`src/rtl/rc4_pkg.sv`:
```
// rtl/rc4_pkg.sv - shared types, constants and key-byte helper for the RC4 datapath
package rc4_pkg;

    localparam int SBOX_SIZE   = 256;
    // Widest key the key-byte helper can index; real keys are zero-extended into it.
    localparam int MAX_KEY_LEN = 32;

    typedef logic [7:0] byte_t;

    typedef enum logic [3:0] {
        ST_IDLE,
        ST_RD_I,
        ST_WAIT_I,
        ST_CAP_I,
        ST_RD_J,
        ST_WAIT_J,
        ST_CAP_J,
        ST_SWAP,
        ST_WAIT_SWAP,
        ST_NEXT,
        ST_DONE
    } ksa_state_t;

    // Byte k of a key held MSB-byte-first in the low key_len bytes of key.
    // A shift rather than a variable part-select keeps the index arithmetic simple.
    function automatic byte_t key_byte(input logic [8*MAX_KEY_LEN-1:0] key,
                                       input int unsigned              key_len,
                                       input int unsigned              k);
        logic [8*MAX_KEY_LEN-1:0] shifted;
        shifted = key >> (8 * (key_len - 1 - k));
        return shifted[7:0];
    endfunction

endpackage

```
`src/rtl/ksa_fetch_if.sv`:
```
// rtl/ksa_fetch_if.sv - S-RAM read port and swap-writer handshake of the KSA fetch block
interface ksa_fetch_if;
    import rc4_pkg::*;

    byte_t mem_address;
    byte_t mem_q;
    logic  mem_owner;
    logic  start_swapping;
    logic  finish_swapping;
    byte_t i_out;
    byte_t j_out;
    byte_t data_i;
    byte_t data_j;

    // master: the fetch block; slave: the RAM plus swap writer side
    modport master (
        output mem_address, mem_owner, start_swapping,
        output i_out, j_out, data_i, data_j,
        input  mem_q, finish_swapping
    );

    modport slave (
        input  mem_address, mem_owner, start_swapping,
        input  i_out, j_out, data_i, data_j,
        output mem_q, finish_swapping
    );

endinterface

```
`src/rtl/ksa_key_sel.sv`:
```
// rtl/ksa_key_sel.sv - combinational key-byte select driven by the key-index counter
module ksa_key_sel
    import rc4_pkg::*;
#(
    parameter int KEY_LEN = 3,
    parameter int KIDX_W  = (KEY_LEN > 1) ? $clog2(KEY_LEN) : 1
) (
    input  logic [8*KEY_LEN-1:0] secret_key,
    input  logic [KIDX_W-1:0]    key_idx,
    output byte_t                key_byte_o
);

    logic [8*MAX_KEY_LEN-1:0] key_ext;

    // Zero-extend the key into the helper's fixed-width view and pick byte key_idx.
    always_comb begin
        key_ext                = '0;
        key_ext[8*KEY_LEN-1:0] = secret_key;
        key_byte_o             = key_byte(key_ext, KEY_LEN, 32'(key_idx));
    end

endmodule

```
`src/rtl/ksa_fetch.sv`:
```
// rtl/ksa_fetch.sv - RC4 key-scheduling read initiator: fetches s[i], s[j] and hands them to the swap writer
module ksa_fetch
    import rc4_pkg::*;
#(
    parameter int KEY_LEN = 3,
    parameter int RD_LAT  = 1
) (
    input  logic                 CLOCK_50,
    input  logic                 reset,
    input  logic                 start,
    input  logic [8*KEY_LEN-1:0] secret_key,
    ksa_fetch_if.master          bus,
    output logic                 busy,
    output logic                 done
);

    localparam int                KIDX_W    = (KEY_LEN > 1) ? $clog2(KEY_LEN) : 1;
    localparam byte_t             LAST_IDX  = byte_t'(SBOX_SIZE - 1);
    localparam logic [1:0]        WAIT_LAST = 2'(RD_LAT - 1);
    localparam logic [KIDX_W-1:0] KIDX_LAST = KIDX_W'(KEY_LEN - 1);

    ksa_state_t        state_q, state_d;
    byte_t             i_q, i_d;
    byte_t             j_q, j_d;
    byte_t             data_i_q, data_i_d;
    byte_t             data_j_q, data_j_d;
    byte_t             addr_q, addr_d;
    logic [KIDX_W-1:0] kidx_q, kidx_d;
    logic [1:0]        wait_q, wait_d;
    logic              owner_q, owner_d;
    logic              swap_req_q, swap_req_d;
    logic              busy_q, busy_d;
    logic              done_q, done_d;
    byte_t             key_b;

    // kidx tracks i mod KEY_LEN so the key byte needs no divider
    ksa_key_sel #(
        .KEY_LEN (KEY_LEN),
        .KIDX_W  (KIDX_W)
    ) u_key_sel (
        .secret_key (secret_key),
        .key_idx    (kidx_q),
        .key_byte_o (key_b)
    );

    // Next-state and datapath updates for one i-step; outputs are derived from the next state
    always_comb begin
        state_d  = state_q;
        i_d      = i_q;
        j_d      = j_q;
        data_i_d = data_i_q;
        data_j_d = data_j_q;
        addr_d   = addr_q;
        kidx_d   = kidx_q;
        wait_d   = wait_q;
        owner_d  = owner_q;

        unique case (state_q)
            ST_IDLE: begin
                if (start) begin
                    i_d     = '0;
                    j_d     = '0;
                    kidx_d  = '0;
                    state_d = ST_RD_I;
                end
            end
            ST_RD_I: begin
                addr_d  = i_q;
                wait_d  = '0;
                state_d = ST_WAIT_I;
            end
            ST_WAIT_I: begin
                if (wait_q == WAIT_LAST) begin
                    state_d = ST_CAP_I;
                end else begin
                    wait_d = wait_q + 2'd1;
                end
            end
            ST_CAP_I: begin
                data_i_d = bus.mem_q;
                j_d      = j_q + bus.mem_q + key_b;
                state_d  = ST_RD_J;
            end
            ST_RD_J: begin
                addr_d  = j_q;
                wait_d  = '0;
                state_d = ST_WAIT_J;
            end
            ST_WAIT_J: begin
                if (wait_q == WAIT_LAST) begin
                    state_d = ST_CAP_J;
                end else begin
                    wait_d = wait_q + 2'd1;
                end
            end
            ST_CAP_J: begin
                data_j_d = bus.mem_q;
                state_d  = ST_SWAP;
            end
            ST_SWAP: begin
                // The swap writer takes the RAM port until it reports completion
                owner_d = 1'b0;
                state_d = ST_WAIT_SWAP;
            end
            ST_WAIT_SWAP: begin
                if (bus.finish_swapping) begin
                    owner_d = 1'b1;
                    state_d = ST_NEXT;
                end
            end
            ST_NEXT: begin
                if (i_q == LAST_IDX) begin
                    state_d = ST_DONE;
                end else begin
                    i_d     = i_q + 8'd1;
                    kidx_d  = (kidx_q == KIDX_LAST) ? '0 : kidx_q + KIDX_W'(1);
                    state_d = ST_RD_I;
                end
            end
            ST_DONE: begin
                state_d = ST_IDLE;
            end
            default: begin
                state_d = ST_IDLE;
            end
        endcase

        swap_req_d = (state_d == ST_SWAP);
        busy_d     = (state_d != ST_IDLE) && (state_d != ST_DONE);
        done_d     = (state_d == ST_DONE);
    end

    // State and registered outputs; reset abandons any outstanding swap
    always_ff @(posedge CLOCK_50) begin
        if (reset) begin
            state_q    <= ST_IDLE;
            i_q        <= '0;
            j_q        <= '0;
            data_i_q   <= '0;
            data_j_q   <= '0;
            addr_q     <= '0;
            kidx_q     <= '0;
            wait_q     <= '0;
            owner_q    <= 1'b1;
            swap_req_q <= 1'b0;
            busy_q     <= 1'b0;
            done_q     <= 1'b0;
        end else begin
            state_q    <= state_d;
            i_q        <= i_d;
            j_q        <= j_d;
            data_i_q   <= data_i_d;
            data_j_q   <= data_j_d;
            addr_q     <= addr_d;
            kidx_q     <= kidx_d;
            wait_q     <= wait_d;
            owner_q    <= owner_d;
            swap_req_q <= swap_req_d;
            busy_q     <= busy_d;
            done_q     <= done_d;
        end
    end

    assign bus.mem_address    = addr_q;
    assign bus.mem_owner      = owner_q;
    assign bus.start_swapping = swap_req_q;
    assign bus.i_out          = i_q;
    assign bus.j_out          = j_q;
    assign bus.data_i         = data_i_q;
    assign bus.data_j         = data_j_q;
    assign busy               = busy_q;
    assign done               = done_q;

endmodule

```
`src/flat_wrapper.sv`:
```
// flat-port wrapper written by rule: the top's interface ports become plain ports
module ksa_fetch_flat import rc4_pkg::*;
#(
    parameter int KEY_LEN = 3,
    parameter int RD_LAT  = 1
)
  (CLOCK_50, reset, start, secret_key, busy, done, bus_mem_address, bus_mem_owner, bus_start_swapping, bus_i_out, bus_j_out, bus_data_i, bus_data_j, bus_mem_q, bus_finish_swapping);
  ksa_fetch_if bus_i ();
  input  logic CLOCK_50;
  input  logic reset;
  input  logic start;
  input  logic [8*KEY_LEN-1:0] secret_key;
  output logic busy;
  output logic done;
  output wire logic [$bits(bus_i.mem_address)-1:0] bus_mem_address;
  output wire logic [$bits(bus_i.mem_owner)-1:0] bus_mem_owner;
  output wire logic [$bits(bus_i.start_swapping)-1:0] bus_start_swapping;
  output wire logic [$bits(bus_i.i_out)-1:0] bus_i_out;
  output wire logic [$bits(bus_i.j_out)-1:0] bus_j_out;
  output wire logic [$bits(bus_i.data_i)-1:0] bus_data_i;
  output wire logic [$bits(bus_i.data_j)-1:0] bus_data_j;
  input wire logic [$bits(bus_i.mem_q)-1:0] bus_mem_q;
  input wire logic [$bits(bus_i.finish_swapping)-1:0] bus_finish_swapping;
  assign bus_mem_address = bus_i.mem_address;
  assign bus_mem_owner = bus_i.mem_owner;
  assign bus_start_swapping = bus_i.start_swapping;
  assign bus_i_out = bus_i.i_out;
  assign bus_j_out = bus_i.j_out;
  assign bus_data_i = bus_i.data_i;
  assign bus_data_j = bus_i.data_j;
  assign bus_i.mem_q = bus_mem_q;
  assign bus_i.finish_swapping = bus_finish_swapping;
  ksa_fetch #(.KEY_LEN(KEY_LEN), .RD_LAT(RD_LAT)) u_core (.CLOCK_50(CLOCK_50), .reset(reset), .start(start), .secret_key(secret_key), .bus(bus_i), .busy(busy), .done(done));
endmodule
```
`config.mk`:
```
export PLATFORM = asap7
export DESIGN_NAME = ksa_fetch_flat
export DESIGN_NICKNAME = d
export VERILOG_FILES = /design/src/rtl/rc4_pkg.sv /design/src/rtl/ksa_fetch_if.sv /design/src/rtl/ksa_key_sel.sv /design/src/rtl/ksa_fetch.sv /design/src/flat_wrapper.sv
export SDC_FILE = /design/constraint.sdc
export NUM_CORES = 1
export LEC_CHECK = 0
export BUFFER_PORTS_ARGS = -buffer_cell BUFx2_ASAP7_75t_R
export CORE_MARGIN = 1.5
export CORE_UTILIZATION = 59
export CORNER = BC
export CTS_CLUSTER_DIAMETER = 15
export DETAILED_ROUTE_END_ITERATION = 10
export GPL_ROUTABILITY_DRIVEN = 0
export PLACE_DENSITY = 0.87
export SYNTH_ARGS = -nofsm -noshare
export SYNTH_HDL_FRONTEND = slang
export SYNTH_HIERARCHICAL = 1
export SYNTH_MINIMUM_KEEP_SIZE = 0
export SYNTH_SLANG_ARGS = --single-unit
```
`constraint.sdc`:
```
# times in ps, capacitances in fF
create_clock -name CLOCK_50 -period 750 [get_ports CLOCK_50]
set_input_delay 150 -clock CLOCK_50 [delete_from_list [all_inputs] [get_ports CLOCK_50]]
set_output_delay 150 -clock CLOCK_50 [all_outputs]
set_load 5 [all_outputs]
```
[Word-level counts from Yosys, hierarchy flattened]
Cells that the tools add are included.
Word-level totals
  memory bits (writable): 0
  register bits after elaboration: 52
  memories kept: 0
  output and inout bits: 44
  memory bits (read-only): 0
  latch bits: 0
Cells by class
  $mul: 0
  magnitude comparators: 0
  shift operators: 1
  bitwise operators: 0
  divide/modulo/power cells: 0
  mux-type cells: 19
  reduce and logical (&&, ||, !) cells: 15
  add/sub/neg operators: 6
  equality and inequality tests: 18
Operator list (count)
  $pmux 8 s2: 3
  $pmux 4 s10: 1
  $shr 24x32->8: 1
  $eq 4x3->1 const B: 5
  $mux 4: 5
  $add 8x8->8: 2
  $mux 8: 2
  $eq 4x4->1 const B: 3
  $reduce_bool 2->1: 5
  $add 8x1->8 const B: 1
  $eq 4x2->1 const B: 2
  $eq 8x8->1 const B: 1
  $mux 2: 4
  $ne 2x2->1 const B: 4
  $pmux 2 s2: 2
  $reduce_and 2->1: 3
  $add 2x1->2 const B: 2
  $eq 4x1->1 const B: 1
  $logic_not 4->1: 1
  $ne 4x4->1 const B: 1
  $reduce_bool 4->1: 1
  $reduce_or 2->1: 2
  $reduce_and 3->1: 1
  $sub 2x2->3 const A: 1
  5 further kinds: 5

[Longest topological paths before layout]
Gate-level depths: netlist of run 1.
  word-level depth: 5
  mapped depth: 14
  mapped depth without buffers: 14

[By module]
Netlist of run 1, hierarchy kept.
Modules (own cells, without submodules)
  ksa_fetch: times used 1, area each 42.297 um^2, cells each 342
  ksa_key_sel: times used 1, area each 2.858 um^2, cells each 27

[Worst setup path before layout of run 1]
OpenSTA, ideal clock, no wires.
  path kind: input to register
  start point: in secret_key[2]
  end point: reg u_core.j_q[7], in the netlist u_core/bus.j_out[7]
  cell stages on the path: 11
  slack: 340.3 ps
  required time: 735.0 ps
  setup time: 15.0 ps
  data arrival time: 394.7 ps
  buffers on the path: 0
  cells stage by stage: AND2x2 -> AO21x1 -> AO22x2 -> FAx1 -> FAx1 -> INVx1 -> MAJx2 -> OA221x2 -> NOR2x1 -> AND4x1 -> OR3x1
On the way
  cells in the longest elaborated chain, start to end: 3
RTL lines
  start, declared: RTL line flat_wrapper.sv:12  | input logic [8*KEY_LEN-1:0] secret_key;
  $shr 24x32->8: RTL line rc4_pkg.sv:30  | shifted = key >> (8 * (key_len - 1 - k));
  named net u_core.key_b[2]: RTL line ksa_fetch.sv:34  | byte_t key_b;
  $add 8x8->8: RTL line ksa_fetch.sv:81  | j_d = j_q + bus.mem_q + key_b;
  $pmux 8 s2: RTL line ksa_fetch.sv:58  | unique case (state_q)
  end signal, assigned: RTL line ksa_fetch.sv:151  | j_q <= j_d;
  end, declared: RTL line ksa_fetch.sv:24  | byte_t j_q, j_d;
The timed path passes the listed nets, and every way through them passes these cells.
A chain may end at the register's enable or synchronous reset.

[Worst setup path in the final report of run 1]
Ends and elaborated chain as after synthesis.

==> results of run 1 <==
logic make-up after synthesis:
family,after synthesis,share of synthesized area (%)
simple gates,113,22.9
compound gates,92,24.0
xor+xnor,12,4.26
flops,52,33.6
fa+ha+maj,12,4.78
buf+inv,88,10.5
per-layer routing:
layer  up-vias  track usage [%]
M5           0             1.83
M2        1790             19.2
M6           0                0
M7           -                0
M4          31             3.49
M1        1345                -
M3         233             15.3
stage by stage:
| stage | instances | instance area [sq um] | power [W] | hold slack, ps | setup WS (ps) |
|---|---|---|---|---|---|
| 2_1_floorplan | 369 | 45.2 | 0.000162 | 45.1 | 340 |
| 3_3_place_gp | 489 | 51.0 | 0.000170 | 46.3 | 320 |
| 3_5_place_dp | 489 | 51.0 | 0.000171 | 47.4 | 314 |
| 4_1_cts | 497 | 52.0 | 0.000233 | 49.2 | 363 |
| 5_1_grt | 497 | 52.0 | 0.000238 | 51.2 | 356 |
| 6_report | 497 | 52.0 | 0.000234 | 49.6 | 362 |
registers in the layout (all words and copies together) (netlist names):
name,count
u_core/bus.mem_address,8
u_core/busy,1
u_core/bus.data_i,8
u_core/bus.j_out,8
u_core/bus.start_swapping,1
u_core/done,1
u_core/bus.mem_owner,1
u_core/kidx_q,2
u_core/state_q,4
u_core/bus.i_out,8
u_core/wait_q,2
u_core/bus.data_j,8
area by class of cell:
| type | instances | area, sq um |
|---|---|---|
| Sequential cell | 52 | 15.2 |
| Clock buffer | 8 | 0.991 |
| Fill cell | 389 | 20.8 |
| Multi-Input combinational cell | 229 | 25.3 |
| Tap cell | 62 | 1.81 |
| Inverter | 67 | 2.99 |
| Timing Repair Buffer | 79 | 5.76 |
how the worst max path moves through the flow:
stage                  start                          endpoint  slack [ps]  cells after the start
4_1_cts        secret_key[2]  u_core/bus.j_out[7]$_SDFFE_PP0P_         363                     12
6_report       secret_key[2]  u_core/bus.j_out[7]$_SDFFE_PP0P_         362                     12
3_3_place_gp   secret_key[2]  u_core/bus.j_out[7]$_SDFFE_PP0P_         320                     12
5_1_grt        secret_key[2]  u_core/bus.j_out[7]$_SDFFE_PP0P_         356                     12
3_5_place_dp   secret_key[2]  u_core/bus.j_out[7]$_SDFFE_PP0P_         314                     12
2_1_floorplan  secret_key[2]  u_core/bus.j_out[7]$_SDFFE_PP0P_         340                     11
power by group through the flow:
stage          Sequential [W]  Clock [W]  Combinational [W]
2_1_floorplan        0.000114          0          0.0000481
3_3_place_gp         0.000116          0          0.0000540
3_5_place_dp         0.000116          0          0.0000548
4_1_cts              0.000112  0.0000667          0.0000549
5_1_grt              0.000112  0.0000691          0.0000570
6_report             0.000112  0.0000666          0.0000550
cell usage after synthesis (2+ instances only):
| library cell | instances |
|---|---|
| AND3x1_ASAP7_75t_R | 18 |
| OAI21x1_ASAP7_75t_R | 3 |
| OR4x1_ASAP7_75t_R | 2 |
| XOR2x2_ASAP7_75t_R | 2 |
| MAJx2_ASAP7_75t_R | 4 |
| AOI21x1_ASAP7_75t_R | 7 |
| XNOR2x2_ASAP7_75t_R | 10 |
| AO32x1_ASAP7_75t_R | 2 |
| AND4x1_ASAP7_75t_R | 7 |
| OR2x2_ASAP7_75t_R | 11 |
| BUFx6f_ASAP7_75t_R | 2 |
| OA21x2_ASAP7_75t_R | 16 |
| AO22x2_ASAP7_75t_R | 8 |
| NOR2x1_ASAP7_75t_R | 9 |
| OR3x1_ASAP7_75t_R | 16 |
| OA211x2_ASAP7_75t_R | 20 |
| INVx1_ASAP7_75t_R | 66 |
| DFFHQNx1_ASAP7_75t_R | 52 |
| AND2x2_ASAP7_75t_R | 19 |
| OAI22x1_ASAP7_75t_R | 13 |
| NAND2x1_ASAP7_75t_R | 22 |
| AO221x1_ASAP7_75t_R | 2 |
| AO21x1_ASAP7_75t_R | 18 |
| OR3x4_ASAP7_75t_R | 2 |
| BUFx2_ASAP7_75t_R | 17 |
| OR2x4_ASAP7_75t_R | 2 |
| FAx1_ASAP7_75t_R | 8 |
worst reg2reg max path: stages (launching register included):
cell	delay (ps)
DFFHQNx1_ASAP7_75t_R	48
INVx1_ASAP7_75t_R	30
AND2x2_ASAP7_75t_R	28
AO21x1_ASAP7_75t_R	15
AO22x2_ASAP7_75t_R	20
FAx1_ASAP7_75t_R	64
FAx1_ASAP7_75t_R	40
INVx1_ASAP7_75t_R	12
MAJx2_ASAP7_75t_R	24
OA221x2_ASAP7_75t_R	25
NOR2x1_ASAP7_75t_R	11
AND4x1_ASAP7_75t_R	23
OR3x1_ASAP7_75t_R	13
==> results.yml, run 1 <==
layout:
  area_delta_synth_final_pct: 15.1
  final_util_pct: 71.4
  diodes: 0
  mostFrequentLayoutCell: "BUFx2_ASAP7_75t_R"
  layout-drive-gt1-share_pct: 43.4
  most-common-layout-cells: "85 x BUFx2_ASAP7_75t_R, 66 x INVx1_ASAP7_75t_R, 52 x DFFHQNx1_ASAP7_75t_R"
  finalNetCount: 478
run:
  max_cap_violations: 0
synth:
  synth_nets: 413
  cells_after_synth: 369
  synthDistinctLibCells: 38
  synthesis.area_per_instance_sq_um: 0.122
  synth.top_cell.area_share_pct: 33.6
  synth.ff_latch_count: 52
  synth.area.top_cells: "DFFHQNx1_ASAP7_75t_R 34%, INVx1_ASAP7_75t_R 6.4%, OA211x2_ASAP7_75t_R 5.2%, NAND2x1_ASAP7_75t_R 4.3%, OAI22x1_ASAP7_75t_R 4.2%"
  synth_sequential_area_ratio_pct: 33.6
  synthArstFlopShare_pct: 0
  yosys_warnings: 34
  postSynth.topFlopCell: "DFFHQNx1_ASAP7_75t_R"
  synthDominantAreaCellType: "DFFHQNx1_ASAP7_75t_R"
  synthesis.area_sq_um: 45.2
worst_setup_path:
  crit_path_cell_trace: "BUFx2, AND2x2, AO21x1, AO22x2, FAx1, FAx1, INVx1, MAJx2, OA221x2, NOR2x1, AND4x1, OR3x1"
  worst_ep_required_time_ps: 784
  worst-path-max-fanout: 2
  critical_path.reg2reg.endpoint: "u_core/bus.j_out[7]$_SDFFE_PP0P_"
  crit_type: "in2reg"
  critical_path.max_stage_delay_ps: 64
  r2r_cells: 12
  cp_common_cell: "FAx1_ASAP7_75t_R"
  critPathBufInv: 2
  timing.critical_path.from_type: "input port"
  critPathArrivalTime_ps: 421
  critical-path-slowest-cell: "FAx1_ASAP7_75t_R"
  timing.critical_path.to_type: "flip-flop"
  timing.reg2reg.setup_slack_ps: 388
  critical_path.reg2reg.startpoint: "u_core/kidx_q[1]$_SDFFE_PP0P_"
  critical-path-top-delay-family: "adder cells"
floorplan:
  fp-row-count: 31
  core_area_sq_um: 72.8
  start_util_pct: 62.1
  fp.dieArea_sq_um: 138
  die_width_microns: 11.7
  die_height_microns: 11.7
  number_of_placed_i_o_pins: 80
pwr:
  vdd_ir_drop_max_mv: 1.57
  power.share.switching_pct: 28.9
  power_report.internal_total_w: 0.000166
  comb_power_share_pct: 23.5
  switchingPower_w: 0.0000674
  p_per_area_nw_per_um2: 4490
  power_frac_clock_pct: 28.5
  share_seq_of_total_power_pct: 48.0
  leakagePower_nw: 34.7
route:
  drc_errors: 0
  drt_pass1_iterations: 4
  avgRoutedWirePerCell_microns: 1.86
  detail_route.wirelength.m2_microns: 353
  routed-wl-m3_microns: 420
  ant_nets: 0
  highest-signal-layer: "M5"
  wire_length_on_m4_microns: 123
  vias: 3399
  starting_drt_drc_count: 58
  route.final.wire_length_microns: 922
  vias_per_cell: 6.84
placed_design:
  dp_hpwl_microns: 719
  port-buffer-count: 79
cts:
  clk-insertion-delay-late_ps: 45
  cts_tree: "done"
  holdBufCountCts: 0
  cts_root_buffer: "BUFx2_ASAP7_75t_R"
  clkSinkCount: 52
  cts_setup_buffers: 0
  cts_buffer_count: 5
  cts_repair_resize_count: 0
  clk_buf_depth: 2
  clkTransAtPathRegs_ps: 35
  cts-htree-levels: 2
timing:
  layout_worst_path_cycle_share_pct: 51.7
  hold_viol_final: 0
  timing.setup.tns_ps: 0
  layout_min_cycle_time_ps: 388
  grt_setup_unrepaired: "no"
  fmaxAchievable_mhz: 2580
  tightestPinTransition_ps: 182
  max-slew-margin-rel_pct: 43.0
  finClkSkew_ps: 5.68
  finalSetupViolations: 0
  final_max_slew_viol_count: 0
global_route:
  first_pass_grt_wire_length_microns: 1500
  grt_overflow_total: 0
  largest_net_degree_at_the_start_of_global_routing: 41
  grt_pass1_vias: 3203
  globalRouteTotalUtil_pct: 8.15
hold_path:
  hold_path_cells: 2
  hold_end: "u_core/wait_q[1]$_SDFFE_PP0P_"
  hold_start: "u_core/wait_q[1]$_SDFFE_PP0P_"
  worst_hold_path_type: "reg2reg"
run_status:
  status: "finished, final reports clean"
Note: power is estimated with default switching activity, not from simulation.
==> run 2, diff against run 1 <==
--- a/config.mk
+++ b/config.mk
@@ -7,12 +7,12 @@
 export LEC_CHECK = 0
 export BUFFER_PORTS_ARGS = -buffer_cell BUFx2_ASAP7_75t_R
 export CORE_MARGIN = 1.5
-export CORE_UTILIZATION = 59
+export CORE_UTILIZATION = 55
 export CORNER = BC
 export CTS_CLUSTER_DIAMETER = 15
 export DETAILED_ROUTE_END_ITERATION = 10
 export GPL_ROUTABILITY_DRIVEN = 0
-export PLACE_DENSITY = 0.87
+export PLACE_DENSITY = 0.82
 export SYNTH_ARGS = -nofsm -noshare
 export SYNTH_HDL_FRONTEND = slang
 export SYNTH_HIERARCHICAL = 1
==> constraint.sdc (replaced) <==
# times in ps, capacitances in fF
create_clock -name CLOCK_50 -period 400 [get_ports CLOCK_50]
set_input_delay 80 -clock CLOCK_50 [delete_from_list [all_inputs] [get_ports CLOCK_50]]
set_output_delay 80 -clock CLOCK_50 [all_outputs]
set_load 5 [all_outputs]
==> run 2 against run 1 <==
Setup slack worse by 320 ps. Global-route usage down 0.61 points. Total power up 78%. Utilization down 6.8 points. Via count down 1.0%. Sequential share of layout area about the same. Clock-buffer cell count down 1. Critical path depth unchanged. Clock skew down 1.4 ps. Non-clock buffer count up 1.
==> results.yml, run 2 (same netlist as run 1, synthesis figures left out) <==
cts:
  holdBufCountCts: 0
  clk_buf_depth: 2
  cts_buffer_count: 5
  clkSinkCount: 52
  cts_tree: "done"
  cts_root_buffer: "BUFx2_ASAP7_75t_R"
  clkTransAtPathRegs_ps: 34
  cts-htree-levels: 2
  cts_repair_resize_count: 0
  clk-insertion-delay-late_ps: 43
  cts_setup_buffers: 0
hold_path:
  hold_start: "u_core/wait_q[1]$_SDFFE_PP0P_"
  worst_hold_path_type: "reg2reg"
floorplan:
  die_width_microns: 12.1
  start_util_pct: 56.2
  core_area_sq_um: 80.4
  die_height_microns: 12.1
  fp-row-count: 33
  number_of_placed_i_o_pins: 80
  fp.dieArea_sq_um: 145
worst_setup_path:
  worst-path-max-fanout: 10
  timing.critical_path.from_type: "flip-flop"
  crit_type: "reg2reg"
  timing.critical_path.to_type: "flip-flop"
  critical_path.reg2reg.startpoint: "u_core/kidx_q[1]$_SDFFE_PP0P_"
  worst_ep_required_time_ps: 435
  startpoint: "u_core/kidx_q[1]$_SDFFE_PP0P_"
  critPathArrivalTime_ps: 391
route:
  ant_nets: 0
  drc_errors: 0
  vias: 3365
  starting_drt_drc_count: 84
  drt_pass1_iterations: 4
  wire_length_on_m4_microns: 69
  route.final.wire_length_microns: 892
  routed-wl-m3_microns: 431
  avgRoutedWirePerCell_microns: 1.78
  detail_route.wirelength.m2_microns: 359
  vias_per_cell: 6.70
placed_design:
  port-buffer-count: 79
  dp_hpwl_microns: 707
  pre_cts_ws_ps: 36.2
run:
  max_cap_violations: 0
timing:
  finClkSkew_ps: 4.27
  layout_min_cycle_time_ps: 357
  final_max_slew_viol_count: 0
  finalSetupViolations: 0
  timing.setup.tns_ps: 0
  fmaxAchievable_mhz: 2800
  fin_ws_ps: 43.4
  grt_setup_unrepaired: "no"
  layout_worst_path_cycle_share_pct: 89.2
  tightestPinTransition_ps: 149
  hold_viol_final: 0
  max-slew-margin-rel_pct: 53.6
pwr:
  leakagePower_nw: 34.5
  vdd_ir_drop_max_mv: 2.35
  p_per_area_nw_per_um2: 7980
global_route:
  first_pass_grt_wire_length_microns: 1490
  grt_pass1_vias: 3132
  largest_net_degree_at_the_start_of_global_routing: 34
  grt_overflow_total: 0
  globalRouteTotalUtil_pct: 7.54
run_status:
  status: "finished, final reports clean"
layout:
  diodes: 0
  finalNetCount: 479
  mostFrequentLayoutCell: "BUFx2_ASAP7_75t_R"
  area_delta_synth_final_pct: 15.0
  layout-drive-gt1-share_pct: 43.6
  most-common-layout-cells: "85 x BUFx2_ASAP7_75t_R, 66 x INVx1_ASAP7_75t_R, 52 x DFFHQNx1_ASAP7_75t_R"
run 2: where the power goes:
part	leakage, nW	switching (W)	internal, W
Combinational	25.4	0.0000539	0.0000488
Clock	0.538	0.0000631	0.0000389
Sequential	8.52	0.00000697	0.000203
run 2: final timing paths:
| path | end | slack [ps] | depth (start not counted) |
|---|---|---|---|
| hold / removal | u_core/wait_q[1]$_SDFFE_PP0P_ | 50 | 2 |
| setup reg to reg | u_core/bus.j_out[7]$_SDFFE_PP0P_ | 43 | 12 |
| setup / recovery | u_core/bus.j_out[7]$_SDFFE_PP0P_ | 43 | 12 |
| hold reg to reg | u_core/wait_q[1]$_SDFFE_PP0P_ | 50 | 2 |
run 2: layer usage:
metal / up-vias / part of all wire (%) / global-route usage (%)
M7: - / 0 / 0
M6: 0 / 0 / 0
M5: 0 / 3.6 / 2.31
M4: 44 / 7.7 / 2.11
M3: 178 / 48 / 14.9
M2: 1797 / 40 / 17.3
M1: 1346 / - / -
run 2: worst max-delay path: stages (launching register included):
cell	delay, ps
DFFHQNx1_ASAP7_75t_R	47
INVx1_ASAP7_75t_R	29
AND2x2_ASAP7_75t_R	26
AO21x1_ASAP7_75t_R	15
AO22x2_ASAP7_75t_R	20
FAx1_ASAP7_75t_R	64
FAx1_ASAP7_75t_R	40
INVx1_ASAP7_75t_R	12
MAJx2_ASAP7_75t_R	23
OA221x2_ASAP7_75t_R	24
NOR2x1_ASAP7_75t_R	11
AND4x1_ASAP7_75t_R	23
OR3x1_ASAP7_75t_R	12
run 2: per-stage QoR:
stage	hold WS (ps)	area, sq um	std cells	total power, W	util, %
6_report	49.7	51.9	502	0.000415	64.6
3_5_place_dp	47.6	51.2	494	0.000320	63.7
2_1_floorplan	45.1	45.2	369	0.000304	-
4_1_cts	49.1	51.9	502	0.000416	64.6
5_1_grt	52.8	51.9	502	0.000425	64.6
3_3_place_gp	46.5	51.2	494	0.000319	63.7
run 2: cell type report:
class / count / area (sq um)
flip-flops and latches: 52 / 15.2
inverters: 67 / 2.99
multi-input cells: 229 / 25.3
clock inverters: 1 / 0.0729
fillers: 453 / 28.4
repair buffers: 80 / 5.85
well taps: 66 / 1.92
clock buffers: 7 / 0.671
